File: src/rtl/wb_arbiter_if.sv
// Bus bundle between the writeback sources, the issue-stage claim port and
// the register-file write port of wb_arbiter.
interface wb_arbiter_if #(
  parameter int WIDTH      = 32,
  parameter int ADDR_WIDTH = 5
);
  localparam int NREG = 1 << ADDR_WIDTH;

  logic                  a_valid_i;
  logic                  a_ready_o;
  logic [ADDR_WIDTH-1:0] a_addr_i;
  logic [WIDTH-1:0]      a_data_i;

  logic                  b_valid_i;
  logic                  b_ready_o;
  logic [ADDR_WIDTH-1:0] b_addr_i;
  logic [WIDTH-1:0]      b_data_i;

  logic                  claim_i;
  logic [ADDR_WIDTH-1:0] claim_addr_i;

  logic                  wr_en_o;
  logic [ADDR_WIDTH-1:0] wr_addr_o;
  logic [WIDTH-1:0]      wr_data_o;
  logic [NREG-1:0]       busy_o;

  // master: the environment (sources, issue stage, regfile observer)
  modport master (
    output a_valid_i, a_addr_i, a_data_i,
    output b_valid_i, b_addr_i, b_data_i,
    output claim_i, claim_addr_i,
    input  a_ready_o, b_ready_o,
    input  wr_en_o, wr_addr_o, wr_data_o, busy_o
  );

  modport slave (
    input  a_valid_i, a_addr_i, a_data_i,
    input  b_valid_i, b_addr_i, b_data_i,
    input  claim_i, claim_addr_i,
    output a_ready_o, b_ready_o,
    output wr_en_o, wr_addr_o, wr_data_o, busy_o
  );
endinterface

File: src/rtl/wb_arbiter.sv
// Two-source round-robin writeback arbiter with a registered regfile write
// port and a per-register pending-write scoreboard.
module wb_arbiter #(
  parameter int WIDTH      = 32,
  parameter int ADDR_WIDTH = 5,
  parameter int ZERO_REG   = 1
) (
  input  logic       clk_i,
  input  logic       rst_ni,
  wb_arbiter_if.slave bus
);
  localparam int NREG = 1 << ADDR_WIDTH;

  localparam logic [0:0] PTR_A = 1'b0;
  localparam logic [0:0] PTR_B = 1'b1;

  logic [0:0]            ptr_q;
  logic                  grant_a;
  logic                  grant_b;
  logic                  accept;
  logic                  zero_hit;
  logic                  claim_ok;
  logic [ADDR_WIDTH-1:0] sel_addr;
  logic [WIDTH-1:0]      sel_data;

  logic                  wr_en_q;
  logic [ADDR_WIDTH-1:0] wr_addr_q;
  logic [WIDTH-1:0]      wr_data_q;
  logic [NREG-1:0]       busy_q;
  logic [NREG-1:0]       busy_d;

  // A lone requester always wins; the pointer only breaks ties.
  always_comb begin
    grant_a  = bus.a_valid_i && (!bus.b_valid_i || (ptr_q == PTR_A));
    grant_b  = bus.b_valid_i && (!bus.a_valid_i || (ptr_q == PTR_B));
    accept   = grant_a || grant_b;
    sel_addr = grant_b ? bus.b_addr_i : bus.a_addr_i;
    sel_data = grant_b ? bus.b_data_i : bus.a_data_i;
    zero_hit = (ZERO_REG != 0) && (sel_addr == '0);
    claim_ok = bus.claim_i && !((ZERO_REG != 0) && (bus.claim_addr_i == '0));
  end

  always_ff @(posedge clk_i or negedge rst_ni) begin
    if (!rst_ni) begin
      ptr_q <= PTR_A;
    end else if (grant_a) begin
      ptr_q <= PTR_B;
    end else if (grant_b) begin
      ptr_q <= PTR_A;
    end
  end

  // Writes to a hardwired-zero register are accepted but never enabled.
  always_ff @(posedge clk_i or negedge rst_ni) begin
    if (!rst_ni) begin
      wr_en_q   <= 1'b0;
      wr_addr_q <= '0;
      wr_data_q <= '0;
    end else begin
      wr_en_q <= accept && !zero_hit;
      if (accept) begin
        wr_addr_q <= sel_addr;
        wr_data_q <= sel_data;
      end
    end
  end

  // Clear first, then set, so a coincident claim keeps the register pending.
  always_comb begin
    busy_d = busy_q;
    if (wr_en_q) begin
      busy_d[wr_addr_q] = 1'b0;
    end
    if (claim_ok) begin
      busy_d[bus.claim_addr_i] = 1'b1;
    end
  end

  always_ff @(posedge clk_i or negedge rst_ni) begin
    if (!rst_ni) begin
      busy_q <= '0;
    end else begin
      busy_q <= busy_d;
    end
  end

  assign bus.a_ready_o = grant_a;
  assign bus.b_ready_o = grant_b;
  assign bus.wr_en_o   = wr_en_q;
  assign bus.wr_addr_o = wr_addr_q;
  assign bus.wr_data_o = wr_data_q;
  assign bus.busy_o    = busy_q;
endmodule

File: src/flat_wrapper.sv
// flat-port wrapper written by rule: the top's interface ports become plain ports
module wb_arbiter_flat 
#(
  parameter int WIDTH      = 32,
  parameter int ADDR_WIDTH = 5,
  parameter int ZERO_REG   = 1
)
  (clk_i, rst_ni, bus_a_valid_i, bus_a_addr_i, bus_a_data_i, bus_b_valid_i, bus_b_addr_i, bus_b_data_i, bus_claim_i, bus_claim_addr_i, bus_a_ready_o, bus_b_ready_o, bus_wr_en_o, bus_wr_addr_o, bus_wr_data_o, bus_busy_o);
  wb_arbiter_if #(.WIDTH(WIDTH), .ADDR_WIDTH(ADDR_WIDTH)) bus_i ();
  input  logic clk_i;
  input  logic rst_ni;
  input wire logic [$bits(bus_i.a_valid_i)-1:0] bus_a_valid_i;
  input wire logic [$bits(bus_i.a_addr_i)-1:0] bus_a_addr_i;
  input wire logic [$bits(bus_i.a_data_i)-1:0] bus_a_data_i;
  input wire logic [$bits(bus_i.b_valid_i)-1:0] bus_b_valid_i;
  input wire logic [$bits(bus_i.b_addr_i)-1:0] bus_b_addr_i;
  input wire logic [$bits(bus_i.b_data_i)-1:0] bus_b_data_i;
  input wire logic [$bits(bus_i.claim_i)-1:0] bus_claim_i;
  input wire logic [$bits(bus_i.claim_addr_i)-1:0] bus_claim_addr_i;
  output wire logic [$bits(bus_i.a_ready_o)-1:0] bus_a_ready_o;
  output wire logic [$bits(bus_i.b_ready_o)-1:0] bus_b_ready_o;
  output wire logic [$bits(bus_i.wr_en_o)-1:0] bus_wr_en_o;
  output wire logic [$bits(bus_i.wr_addr_o)-1:0] bus_wr_addr_o;
  output wire logic [$bits(bus_i.wr_data_o)-1:0] bus_wr_data_o;
  output wire logic [$bits(bus_i.busy_o)-1:0] bus_busy_o;
  assign bus_i.a_valid_i = bus_a_valid_i;
  assign bus_i.a_addr_i = bus_a_addr_i;
  assign bus_i.a_data_i = bus_a_data_i;
  assign bus_i.b_valid_i = bus_b_valid_i;
  assign bus_i.b_addr_i = bus_b_addr_i;
  assign bus_i.b_data_i = bus_b_data_i;
  assign bus_i.claim_i = bus_claim_i;
  assign bus_i.claim_addr_i = bus_claim_addr_i;
  assign bus_a_ready_o = bus_i.a_ready_o;
  assign bus_b_ready_o = bus_i.b_ready_o;
  assign bus_wr_en_o = bus_i.wr_en_o;
  assign bus_wr_addr_o = bus_i.wr_addr_o;
  assign bus_wr_data_o = bus_i.wr_data_o;
  assign bus_busy_o = bus_i.busy_o;
  wb_arbiter #(.WIDTH(WIDTH), .ADDR_WIDTH(ADDR_WIDTH), .ZERO_REG(ZERO_REG)) u_core (.clk_i(clk_i), .rst_ni(rst_ni), .bus(bus_i));
endmodule
File: config.mk
export PLATFORM = ihp-sg13g2
export DESIGN_NAME = wb_arbiter_flat
export DESIGN_NICKNAME = d
export VERILOG_FILES = /design/src/rtl/wb_arbiter_if.sv /design/src/rtl/wb_arbiter.sv /design/src/flat_wrapper.sv
export SDC_FILE = /design/constraint.sdc
export NUM_CORES = 1
export LEC_CHECK = 0
export BUFFER_PORTS_ARGS = -buffer_cell sg13g2_buf_2
export CAP_MARGIN = 20
export CORE_UTILIZATION = 51
export CTS_CLUSTER_SIZE = 4
export DETAILED_ROUTE_END_ITERATION = 6
export GPL_ROUTABILITY_DRIVEN = 0
export GPL_TIMING_DRIVEN = 0
export PLACE_DENSITY = 0.83
export SLEW_MARGIN = 20
export SYNTH_ARGS = -nofsm -noshare
export SYNTH_HDL_FRONTEND = slang
export SYNTH_SLANG_ARGS = --single-unit
export TNS_END_PERCENT = 20
File: constraint.sdc
create_clock -name clk_i -period 1.4 [get_ports clk_i]
set_clock_uncertainty 0.2 [all_clocks]
set_input_delay 0.21 -clock clk_i [delete_from_list [all_inputs] [get_ports clk_i]]
set_output_delay 0.21 -clock clk_i [all_outputs]
set_load 0.01 [all_outputs]
* Word-level counts from Yosys, hierarchy flattened *
Cells that the tools add are included.

storage, ports and cells
  input port bits = 84
  bits in registers = 71
  word-level logic and storage cells = 39
  output and inout bits = 72

cells by class
  bitwise operators = 4
  order comparisons = 4
  reduce and logical (&&, ||, !) cells = 16
  muxes and demuxes = 10

operator list
  cell                                                                                 count
  32-bit 2-to-1 mux                                                                    3
  32-bit AND                                                                           1
  32-bit NOT                                                                           1
  32-bit bitwise OR                                                                    1
  5-bit by 6-bit < comparator with 1-bit output, second input constant                 2
  1-bit demux with 5-bit select                                                        2
  5-bit by 1-bit greater-or-equal comparator with 1-bit output, second input constant  2
  5-bit logical NOT                                                                    2
  1-bit logical AND                                                                    6
  5-bit 2-to-1 mux                                                                     1
  1-bit logical NOT                                                                    4
  1-bit 2-to-1 mux                                                                     4
  1-bit logical OR                                                                     3
  2-bit nonzero test                                                                   1
  1-bit NOT                                                                            1

* Longest topological paths before layout *
Gate-level depths: netlist (run 1).

  depth in word-level cells = 9
  depth in mapped cells = 5
  mapped depth without buffers = 3

* Worst setup path before layout (run 1) *
Ideal clock, no wire load.

  path type = register to register
  from = register u_core.wr_addr_q[1], in the netlist u_core.bus.wr_addr_o[1]
  to = register u_core.busy_q[18], in the netlist u_core.bus.busy_o[18]
  arrival time = 0.740 ns
  buffers on the path = 2
  clock period less this slack = 1.059 ns
  slack = 0.341 ns
  data required time = 1.081 ns
  stages on the path, launching flop included = 6
  library setup time = 0.119 ns
  path through = dfrbpq_1 > buf_8 > nand3b_1 > buf_2 > or3_1 > a21o_1

on the way
  word-level cells in the longest chain between the ends = 9
  elaborated cells on any way between the ends = 10
  those cells by class = 2 x order compare; 4 x mux; 3 x bitwise; 1 x reduce/logical

RTL lines
  element                                                                                                                                                     RTL line          source
  from (decl)                                                                                                                                                 wb_arbiter.sv:27  logic [ADDR_WIDTH-1:0] wr_addr_q;
  from (signal assigned)                                                                                                                                      wb_arbiter.sv:62  wr_addr_q <= sel_addr;
  5-bit by 6-bit < comparator with 1-bit output (not written as such) / 5-bit by 1-bit greater-or-equal comparator with 1-bit output (equally long branches)  wb_arbiter.sv:72  busy_d[wr_addr_q] = 1'b0;
  1-bit logical AND (not written as such)                                                                                                                     wb_arbiter.sv:72
  1-bit 2-to-1 mux (not written as such)                                                                                                                      wb_arbiter.sv:72
  1-bit demux with 5-bit select *                                                                                                                             wb_arbiter.sv:72
  32-bit NOT (no line) *                                                                                                                                      -
  32-bit AND (no line) *                                                                                                                                      -
  32-bit 2-to-1 mux *                                                                                                                                         wb_arbiter.sv:71  if (wr_en_q) begin
  32-bit bitwise OR (no line)                                                                                                                                 -
  32-bit 2-to-1 mux *                                                                                                                                         wb_arbiter.sv:74  if (claim_ok) begin
  via u_core.busy_d[18]                                                                                                                                       wb_arbiter.sv:30  logic [NREG-1:0] busy_d;
  to (signal assigned)                                                                                                                                        wb_arbiter.sv:83  busy_q <= busy_d;
  to (decl)                                                                                                                                                   wb_arbiter.sv:29  logic [NREG-1:0] busy_q;

The timed path passes the listed nets; every way through them passes the cells marked *.
A chain may end at the register's enable or synchronous reset.

* Worst setup path in the final report (run 1) *
  from = input port bus_claim_i
  to = register u_core.busy_q[9], in the netlist u_core.bus.busy_o[9]

on the way
  word-level cells in the longest chain between the ends = 2

RTL lines
  element               RTL line            source
  from (decl)           flat_wrapper.sv:18  input wire logic [$bits(bus_i.claim_i)-1:0] bus_claim_i;
  1-bit logical AND     wb_arbiter.sv:40    claim_ok = bus.claim_i && !((ZERO_REG != 0) && (bus.claim_addr_i == '0));
  32-bit 2-to-1 mux     wb_arbiter.sv:74
  via u_core.busy_d[9]  wb_arbiter.sv:30

The timed path passes the listed nets, and every way through them passes these cells.

==> metrics.yaml, run 1 <==
hpwl_mm: 14.3
cts_buffer_depth: 2
drt_drc_violations_left: 0
viasPerCell: 6.69
worstPathArrival_ns: 1.42
clk_latency_ns: 0.33
hold_viol: 0
grt_pass1_vias: 4624
syn_nets: 468
muxShareOfSynthArea_pct: 9.94
synth_seq_cells: 71
fin_ws_ns: -0.0259
cts_sinks: 71
fmax_ghz: 0.701
htreeDepth: 4
fin_hold_ws_ns: 0.0254
cts_made_buffers: 17
grtUsageTotal_pct: 14.1
synth_comb_area_leader: "simple AND/OR/NAND/NOR gates"
synth.distinct_cells: 25
wl_metal4_mm: 2.59
floorplan.initialDensity_pct: 51.9
tightest_slew_ns: 0.311
grt-ovfl-total: 0
die_h_microns: 150
io_buffers: 153
setup_viol_count_final: 3
dieWidth_microns: 150
multiInputGateArea_sq_um: 2890
num_antenna_cells: 0
drt_first_pass_iters: 5
ys_seq_area_share_pct: 51.5
total_power_mw: 6.75
vdd.ir_drop.worst_mv: 6.60
coreArea_sq_um: 13000
cp-start-kind: "input pin"
grt_pass1_wl_mm: 34.8
hold_path_class: "input pin to flop"
slew_headroom_pct: 87.6
boundaryPins: 156
cts-root-buf: "buf_4"
wl_per_cell_microns: 33.8
p_per_area_nw_per_um2: 652
outcome: "complete, but fails checks"
cp_data_required_time_ns: 1.39
die_area_sq_um: 22500
p_leak_nw: 274
synth_compound_area_share_pct: 13.0
crit_path_max_fanout: 8
n_fill_cell: 474
num_rows: 30
rsz0062_at_grt: "true"
clk_pin_slew_ns: 0.03
cap_violations: 0
synth-warning-count: 1
drv_fanout: 1
register_area_sq_um: 3480
final_nets: 768
tns_ns: -0.0408
cp-end-kind: "flop"
fin_crit_sh_pct: 102
drtIter0Drc: 455
maxSlewViolCount: 0
synth-simple-area-share_pct: 19.8
metal2Wirelength_mm: 11.1
vias: 4624
violations: "fanout limit, setup timing"
crit_type: "input pin to flop"
synth_top_cell_by_area: "dfrbpq_1"
grt_start_max_net_pins: 17
synth.area.top_cells: "dfrbpq_1, mux2_1, a22oi_1"
well_tap_count: 0
layout-area-overhead-vs-synth_pct: 53.2
cts_tree: "built"
antenna_found_initial: 0
wl_metal3_mm: 9.62
synth_area_per_cell_sq_um: 17.6
drt-total-wl_mm: 23.3
synth-xor-area-share_pct: 0
syn_area_sq_um: 6760
drive_above_1_share_pct: 27.9
synth_top_area_share_pct: 51.5
postRouteAntennaNets: 0
period_minus_slack_ns: 1.43
final_common_cell: "buf_2"
syn_inst: 384
layout_common_cells: "buf_2, dlygate4sd3_1, dfrbpq_1"
worst max-delay path, stage by stage:
cell,delay (ns)
dlygate4sd3_1,0.37
buf_8,0.08
buf_1,0.14
nand3b_1,0.32
or4_1,0.24
o21ai_1,0.06
cell type report:
type / instances / share of cell area, %
Inverter: 15 / 0.789
Clock buffer: 17 / 3.78
Timing Repair Buffer: 282 / 30.5
Multi-Input combinational cell: 269 / 27.9
Buffer: 28 / 2.89
Sequential cell: 71 / 33.6
Clock inverter: 9 / 0.473
metal layers:
layer	vias to the layer above	track usage, %	share of wire (%)
Metal4	4	2.80	11
Metal5	-	0	0.056
Metal2	2194	35.5	48
Metal3	362	20.0	41
Metal1	2064	-	-
sequential cells by signal (all words and copies together), names as in the netlist:
register	count
u_core.bus.busy_o	32
u_core.bus.wr_addr_o	5
u_core.bus.wr_data_o	32
u_core.bus.wr_en_o	1
u_core.ptr_q	1
Yosys cell counts (all sizes together):
cell and instances:
nand2b 7, mux2 37, or4 3, or2 2, a21o 7, or3 6
nor3 13, nand3 40, buf 29, o21ai 41, nand2 42, nand4 5
nor4 6, dfrbpq 71, inv 15, a221oi 1, nor2b 4, nand3b 11
a22oi 37, nor2 6, and2 1
cells by family (layout without fill, tap and decap cells):
group / count (synthesis) / in the layout
buffers and inverters: 44 / 351
AOI/OAI and AO/OA: 86 / 86
muxes: 37 / 37
and+or+nand+nor: 146 / 146
DFF: 71 / 71
power by group:
part	switching, mW	total (mW)	internal, mW
clock network	0.589	1.47	0.879
logic	0.813	1.62	0.811
registers	0.211	3.66	3.45
total	1.61	6.75	5.14
path summary, 6_finish.rpt:
path,endpoint,from,slack [ns],cells after the start
worst max-delay path,u_core.bus.busy_o[9],bus_claim_i,-0.03,6
worst min-delay path,u_core.bus.wr_en_o,bus_b_valid_i,0.03,4
worst max register to register,u_core.bus.wr_data_o[20],u_core.ptr_q,0.05,6
worst min register to register,u_core.bus.busy_o[0],u_core.bus.busy_o[0],0.08,1
max in group asynchronous,u_core.bus.wr_data_o[30],rst_ni,0.33,4
min in group asynchronous,u_core.bus.busy_o[8],rst_ni,0.05,2
timing repair:
| item | in CTS | in global routing |
|---|---|---|
| hold buffers | 88 | 0 |
| setup buffers | 1 | 0 |
| endpoints found under the hold margin | 55 | 0 |
| pin swaps | 0 | 1 |
| endpoints found under the setup margin | 2 | 21 |
| resized for setup | 5 | 8 |
through the flow:
stage | utilization, % | instance area (sq um) | std cells | worst slack, ns
CTS | 79.4 | 10300 | 691 | 0.0126
global placement | 62.6 | 8140 | 537 | -0.105
floorplan | - | 6760 | 384 | 0.341
finish | 79.6 | 10400 | 691 | -0.0259
global route | 79.6 | 10400 | 691 | -0.0446
detailed placement | 64.8 | 8440 | 577 | -0.322
Note: power is estimated with default switching activity, not from simulation.
==> inputs of run 2 (changes only) <==
- CORE_ASPECT_RATIO: unset -> 2
- CORE_UTILIZATION: 51 -> 45
- PLACE_DENSITY: 0.83 -> 0.74
==> metrics.yaml, run 2 (synthesis gave the netlist of run 1 again) <==
well_tap_count: 0  # unchanged
tns_ns: 0  # was -0.0408 ns
num_rows: 45  # was 30
p_switching_mw: 1.72  # was 1.61 mW
dp_slack_ns: -0.291  # was -0.322 ns
cap_violations: 0  # unchanged
final_core_util_pct: 72.6  # was 79.6%
hold_path_class: "input pin to flop"  # unchanged
grt-ovfl-total: 0  # unchanged
cts_made_buffers: 17  # unchanged
drv_fanout: 1  # unchanged
slew_headroom_pct: 87.2  # was 87.6%
r2r_slack_ns: 0.05  # about the same
cp-start-kind: "input pin"  # unchanged
grt_pass1_wl_mm: 33.1  # was 34.8 mm
pwr-share-clk_pct: 31.7  # was 21.7%
num_antenna_cells: 0  # unchanged
cp_cell_sequence: "buf_2 -> buf_8 -> buf_4 -> buf_4 -> buf_8 -> nor2_1 -> nor2_2 -> buf_2"  # was dlygate4sd3_1 -> buf_8 -> buf_1 -> nand3b_1 -> or4_1 -> o21ai_1
drt_first_pass_iters: 4  # was 5
wl_metal3_mm: 8.60  # was 9.62 mm
grt_start_max_net_pins: 17  # unchanged
drive_above_1_share_pct: 28.3  # was 27.9%
rsz0062_at_grt: "true"  # unchanged
hpwl_mm: 15.3  # was 14.3 mm
slowest_delay_ns: 0.12  # was 0.37 ns
drtIter0Drc: 394  # was 455
hold_viol: 0  # unchanged
crit_type: "input pin to primary output"  # was input pin to flop
layout_common_cells: "buf_2, dlygate4sd3_1, dfrbpq_1"  # unchanged
critPathSlowestCell: "nor2_1"  # was dlygate4sd3_1
htreeDepth: 4  # unchanged
fmax_ghz: 0.734  # was 0.701 GHz
layout-area-overhead-vs-synth_pct: 57.1  # was 53.2%
crit_path_max_fanout: 8  # unchanged
die_h_microns: 208  # was 150 microns
cts_tree: "built"  # unchanged
violations: "fanout limit"  # was fanout limit, setup timing
io_buffers: 153  # unchanged
final_common_cell: "buf_2"  # unchanged
viasPerCell: 6.47  # was 6.69
outcome: "complete, but fails checks"  # unchanged
die_area_sq_um: 25300  # was 22,500 sq um
fin_ws_ns: 0.0383  # was -0.0259 ns
p_per_area_nw_per_um2: 726  # was 652 nW/um^2
cts_sinks: 71  # unchanged
boundaryPins: 156  # unchanged
fin_crit_sh_pct: 97.3  # was 102%
pwr-share-comb_pct: 20.9  # was 24.0%
vias: 4434  # was 4,624
swShare_pct: 22.3  # was 23.9%
cts_buffer_depth: 2  # unchanged
final_nets: 762  # was 768
worstPathArrival_ns: 0.95  # was 1.42 ns
postRouteAntennaNets: 0  # unchanged
coreArea_sq_um: 14600  # was 13,000 sq um
clk_pin_slew_ns: 0.03  # about the same
clk_latency_ns: 0.29  # was 0.33 ns
grt_pass1_vias: 4393  # was 4,624
p_leak_nw: 361  # was 274 nW
floorplan.initialDensity_pct: 46.2  # was 51.9%
metal2Wirelength_mm: 11.8  # was 11.1 mm
maxSlewViolCount: 0  # unchanged
seq_power_share_pct: 47.4  # was 54.2%
internal_power_mw: 5.99  # was 5.14 mW
cts-root-buf: "buf_8"  # was buf_4
period_minus_slack_ns: 1.36  # was 1.43 ns
dieWidth_microns: 122  # was 150 microns
grtUsageTotal_pct: 12.3  # was 14.1%
tightest_slew_ns: 0.320  # was 0.311 ns
vdd.ir_drop.worst_mv: 14.7  # was 6.60 mV
cp_data_required_time_ns: 0.99  # was 1.39 ns
wl_per_cell_microns: 33.0  # was 33.8 microns
cp-end-kind: "primary output"  # was flop
drt_drc_violations_left: 0  # unchanged
drt-total-wl_mm: 22.6  # was 23.3 mm
setup_viol_count_final: 0  # was 3
wl_metal4_mm: 2.19  # was 2.59 mm
antenna_found_initial: 0  # unchanged
-- run 2: cell types whose count changed in the layout (fill, tap and decap cells not counted), sizes merged --
cell and delta:
dlygate4sd2 -1, dlygate4sd3 -5
-- run 2: timing repair --
item	in CTS	in global routing
resized for setup	6	6
hold endpoints to repair	49	0
hold buffers	82	0
cloned	0	0
setup buffers	1	0
endpoints found under the setup margin	2	18
-- run 2: final timing paths --
| kind | startpoint | cells after the start | endpoint |
|---|---|---|---|
| max | bus_a_valid_i | 8 | bus_a_ready_o |
| min | bus_claim_addr_i[0] | 4 | u_core.bus.busy_o[18] |
| max reg2reg | u_core.bus.wr_addr_o[1] | 6 | u_core.bus.busy_o[18] |
| min reg2reg | u_core.bus.busy_o[0] | 1 | u_core.bus.busy_o[0] |
| max in group asynchronous | rst_ni | 4 | u_core.bus.wr_data_o[25] |
| min in group asynchronous | rst_ni | 2 | u_core.bus.wr_data_o[8] |
-- run 2: area by class of cell --
class | instances | area (sq um)
multi-input combinational | 269 | 2900
fill | 610 | 4000
buffer | 28 | 299
clock buffer | 17 | 749
timing repair buffer | 276 | 3060
sequential | 71 | 3480
inverter | 15 | 81.6
clock inverter | 9 | 49.0
-- run 2: power groups by stage --
stage,clock network (mW),registers (mW),logic [mW]
4_1_cts,2.47,3.66,1.57
6_report,2.44,3.66,1.61
2_1_floorplan,0,3.75,0.531
3_5_place_dp,0,3.67,1.41
3_3_place_gp,0,3.66,1.34
5_1_grt,2.56,3.71,1.74
-- run 2: routing by layer --
layer   global-route usage (%)  part of all wire, %  vias to the layer above
Metal2                    32.3                   52                     2107
Metal3                    16.2                   38                      267
Metal5                       0                0.018                        -
Metal4                    2.59                  9.7                        2
Metal1                       -                    -                     2058
-- run 2: per-stage QoR --
step,power [mW],cell area (sq um),instances,hold slack (ns)
finish,7.71,10600,685,0.0497
CTS,7.70,10600,685,0.0118
global route,8.01,10600,685,0.0464
detailed placement,5.08,8440,577,0.0679
global placement,5.00,8140,537,0.0673
floorplan,4.29,6760,384,0.0834
-- run 2: worst max-delay path, delay by kind of cell --
family                 cells  cell delay [ns]
buffers and inverters      6             0.56
and+or+nand+nor            2             0.18
==> inputs of run 3 (changes only) <==
- SETUP_SLACK_MARGIN: unset -> 0.2
==> metrics.yaml, run 3 (synthesis gave the netlist of run 1 again) <==
outcome: "complete, but fails checks"  # unchanged
violations: "fanout limit"  # unchanged
grt.busiest_layer: "Metal2"  # unchanged
cts-root-buf: "buf_8"  # unchanged
die_h_microns: 208  # unchanged
clk_pin_slew_ns: 0.03  # about the same
cts_buffer_depth: 2  # unchanged
clk_latency_ns: 0.29  # about the same
layout-area-overhead-vs-synth_pct: 59.8  # was 57.1%
drive_above_1_share_pct: 31.0  # was 28.3%
final_nets: 768  # was 762
total_power_mw: 7.75  # was 7.71 mW
cts_made_buffers: 17  # unchanged
grt_pass1_vias: 4413  # was 4,393
fin_crit_sh_pct: 92.8  # was 97.3%
metal3_usage_pct: 16.3  # was 16.2%
maxSlewViolCount: 0  # unchanged
cts_tree: "built"  # unchanged
crit_type: "flop to primary output"  # was input pin to primary output
worstPathArrival_ns: 0.89  # was 0.95 ns
post_dp_cell_area_sq_um: 8440  # unchanged
hpwl_mm: 15.3  # unchanged
rsz0062_at_grt: "true"  # unchanged
cap_violations: 0  # unchanged
vdd.ir_drop.worst_mv: 14.2  # was 14.7 mV
num_antenna_cells: 0  # unchanged
n_fill_cell: 582  # was 610
boundaryPins: 156  # unchanged
crit_path_max_fanout: 3  # was 8
r2r_slack_ns: 0.19  # was 0.05 ns
final_common_cell: "buf_2"  # unchanged
tightest_slew_ns: 0.320  # about the same
drt_first_pass_iters: 4  # unchanged
floorplan.initialDensity_pct: 46.2  # unchanged
io_buffers: 153  # unchanged
hold_viol: 0  # unchanged
drv_fanout: 1  # unchanged
num_rows: 45  # unchanged
well_tap_count: 0  # unchanged
cp-end-kind: "primary output"  # unchanged
tns_ns: 0  # unchanged
slew_headroom_pct: 87.2  # about the same
grtUsageTotal_pct: 12.3  # about the same
postRouteAntennaNets: 0  # unchanged
hold_path_class: "input pin to flop"  # unchanged
drt_drc_violations_left: 0  # unchanged
metal2_usage_pct: 33.5  # was 32.3%
grt_pass1_wl_mm: 33.5  # was 33.1 mm
layout_common_cells: "buf_2, dlygate4sd3_1, dfrbpq_1"  # unchanged
setup_viol_count_final: 0  # unchanged
vias: 4477  # was 4,434
wl_per_cell_microns: 32.6  # was 33.0 microns
p_per_area_nw_per_um2: 718  # was 726 nW/um^2
cp-start-kind: "flop"  # was input pin
dieWidth_microns: 122  # unchanged
cts_sinks: 71  # unchanged
coreArea_sq_um: 14600  # unchanged
fmax_ghz: 0.770  # was 0.734 GHz
fin_ws_ns: 0.101  # was 0.0383 ns
final_cell_area_sq_um: 10800  # was 10,600 sq um
htreeDepth: 4  # unchanged
grt-ovfl-total: 0  # unchanged
grt_start_max_net_pins: 17  # unchanged
cp_data_required_time_ns: 0.99  # about the same
drtIter0Drc: 385  # was 394
p_leak_nw: 358  # was 361 nW
dp_slack_ns: -0.291  # unchanged
viasPerCell: 6.48  # was 6.47
drt-total-wl_mm: 22.5  # was 22.6 mm
fin_hold_ws_ns: 0.0342  # was 0.0497 ns
period_minus_slack_ns: 1.30  # was 1.36 ns
gr-usage-metal4_pct: 1.25  # was 2.59%
die_area_sq_um: 25300  # unchanged
antenna_found_initial: 0  # unchanged
## run 3: worst max-delay path: stages (launching register included)
cell,delay (ns)
dfrbpq_2,0.19
nor2b_2,0.04
buf_2,0.08
buf_8,0.08
nor2_2,0.08
nor2_2,0.04
buf_2,0.08
## run 3: path summary, 6_finish.rpt
kind | from | end | depth (start not counted)
min in group asynchronous | rst_ni | u_core.bus.wr_data_o[8] | 2
hold / removal | bus_b_valid_i | u_core.bus.wr_data_o[2] | 4
hold reg to reg | u_core.bus.busy_o[0] | u_core.bus.busy_o[0] | 1
setup reg to reg | u_core.ptr_q | u_core.bus.wr_data_o[28] | 8
max in group asynchronous | rst_ni | u_core.bus.wr_addr_o[4] | 4
setup / recovery | u_core.ptr_q | bus_a_ready_o | 6
## run 3: area by class of cell
cell class                      instances  area (sq um)  share of cell area (%)
Inverter                               15          81.6                   0.756
Sequential cell                        71          3480                    32.2
Clock inverter                          9          49.0                   0.454
Timing Repair Buffer                  281          3180                    29.4
Clock buffer                           17           749                    6.94
Buffer                                 29           337                    3.12
Multi-Input combinational cell        269          2920                    27.1
## run 3: power by group
part           internal [mW]  switching [mW]  total [mW]
Sequential              3.46           0.203        3.66
Combinational          0.838           0.807        1.65
Clock                   1.73           0.718        2.45
## run 3: per-stage QoR
step,utilization (%),instances
floorplan,-,384
global placement,55.7,537
detailed placement,57.7,577
CTS,72.9,688
global route,73.9,691
finish,73.9,691
## run 3: layer usage
layer | wire [microns] | vias up
Metal4 | 2110 | 0
Metal5 | 0 | -
Metal2 | 11800 | 2116
Metal3 | 8610 | 295
Metal1 | - | 2066
## run 3: timing repair
action	CTS	global route
endpoints found under the hold margin	49	0
pin swaps	1	5
setup buffers	5	3
endpoints found under the setup margin	42	47
hold buffers	80	0
resized for setup	18	24
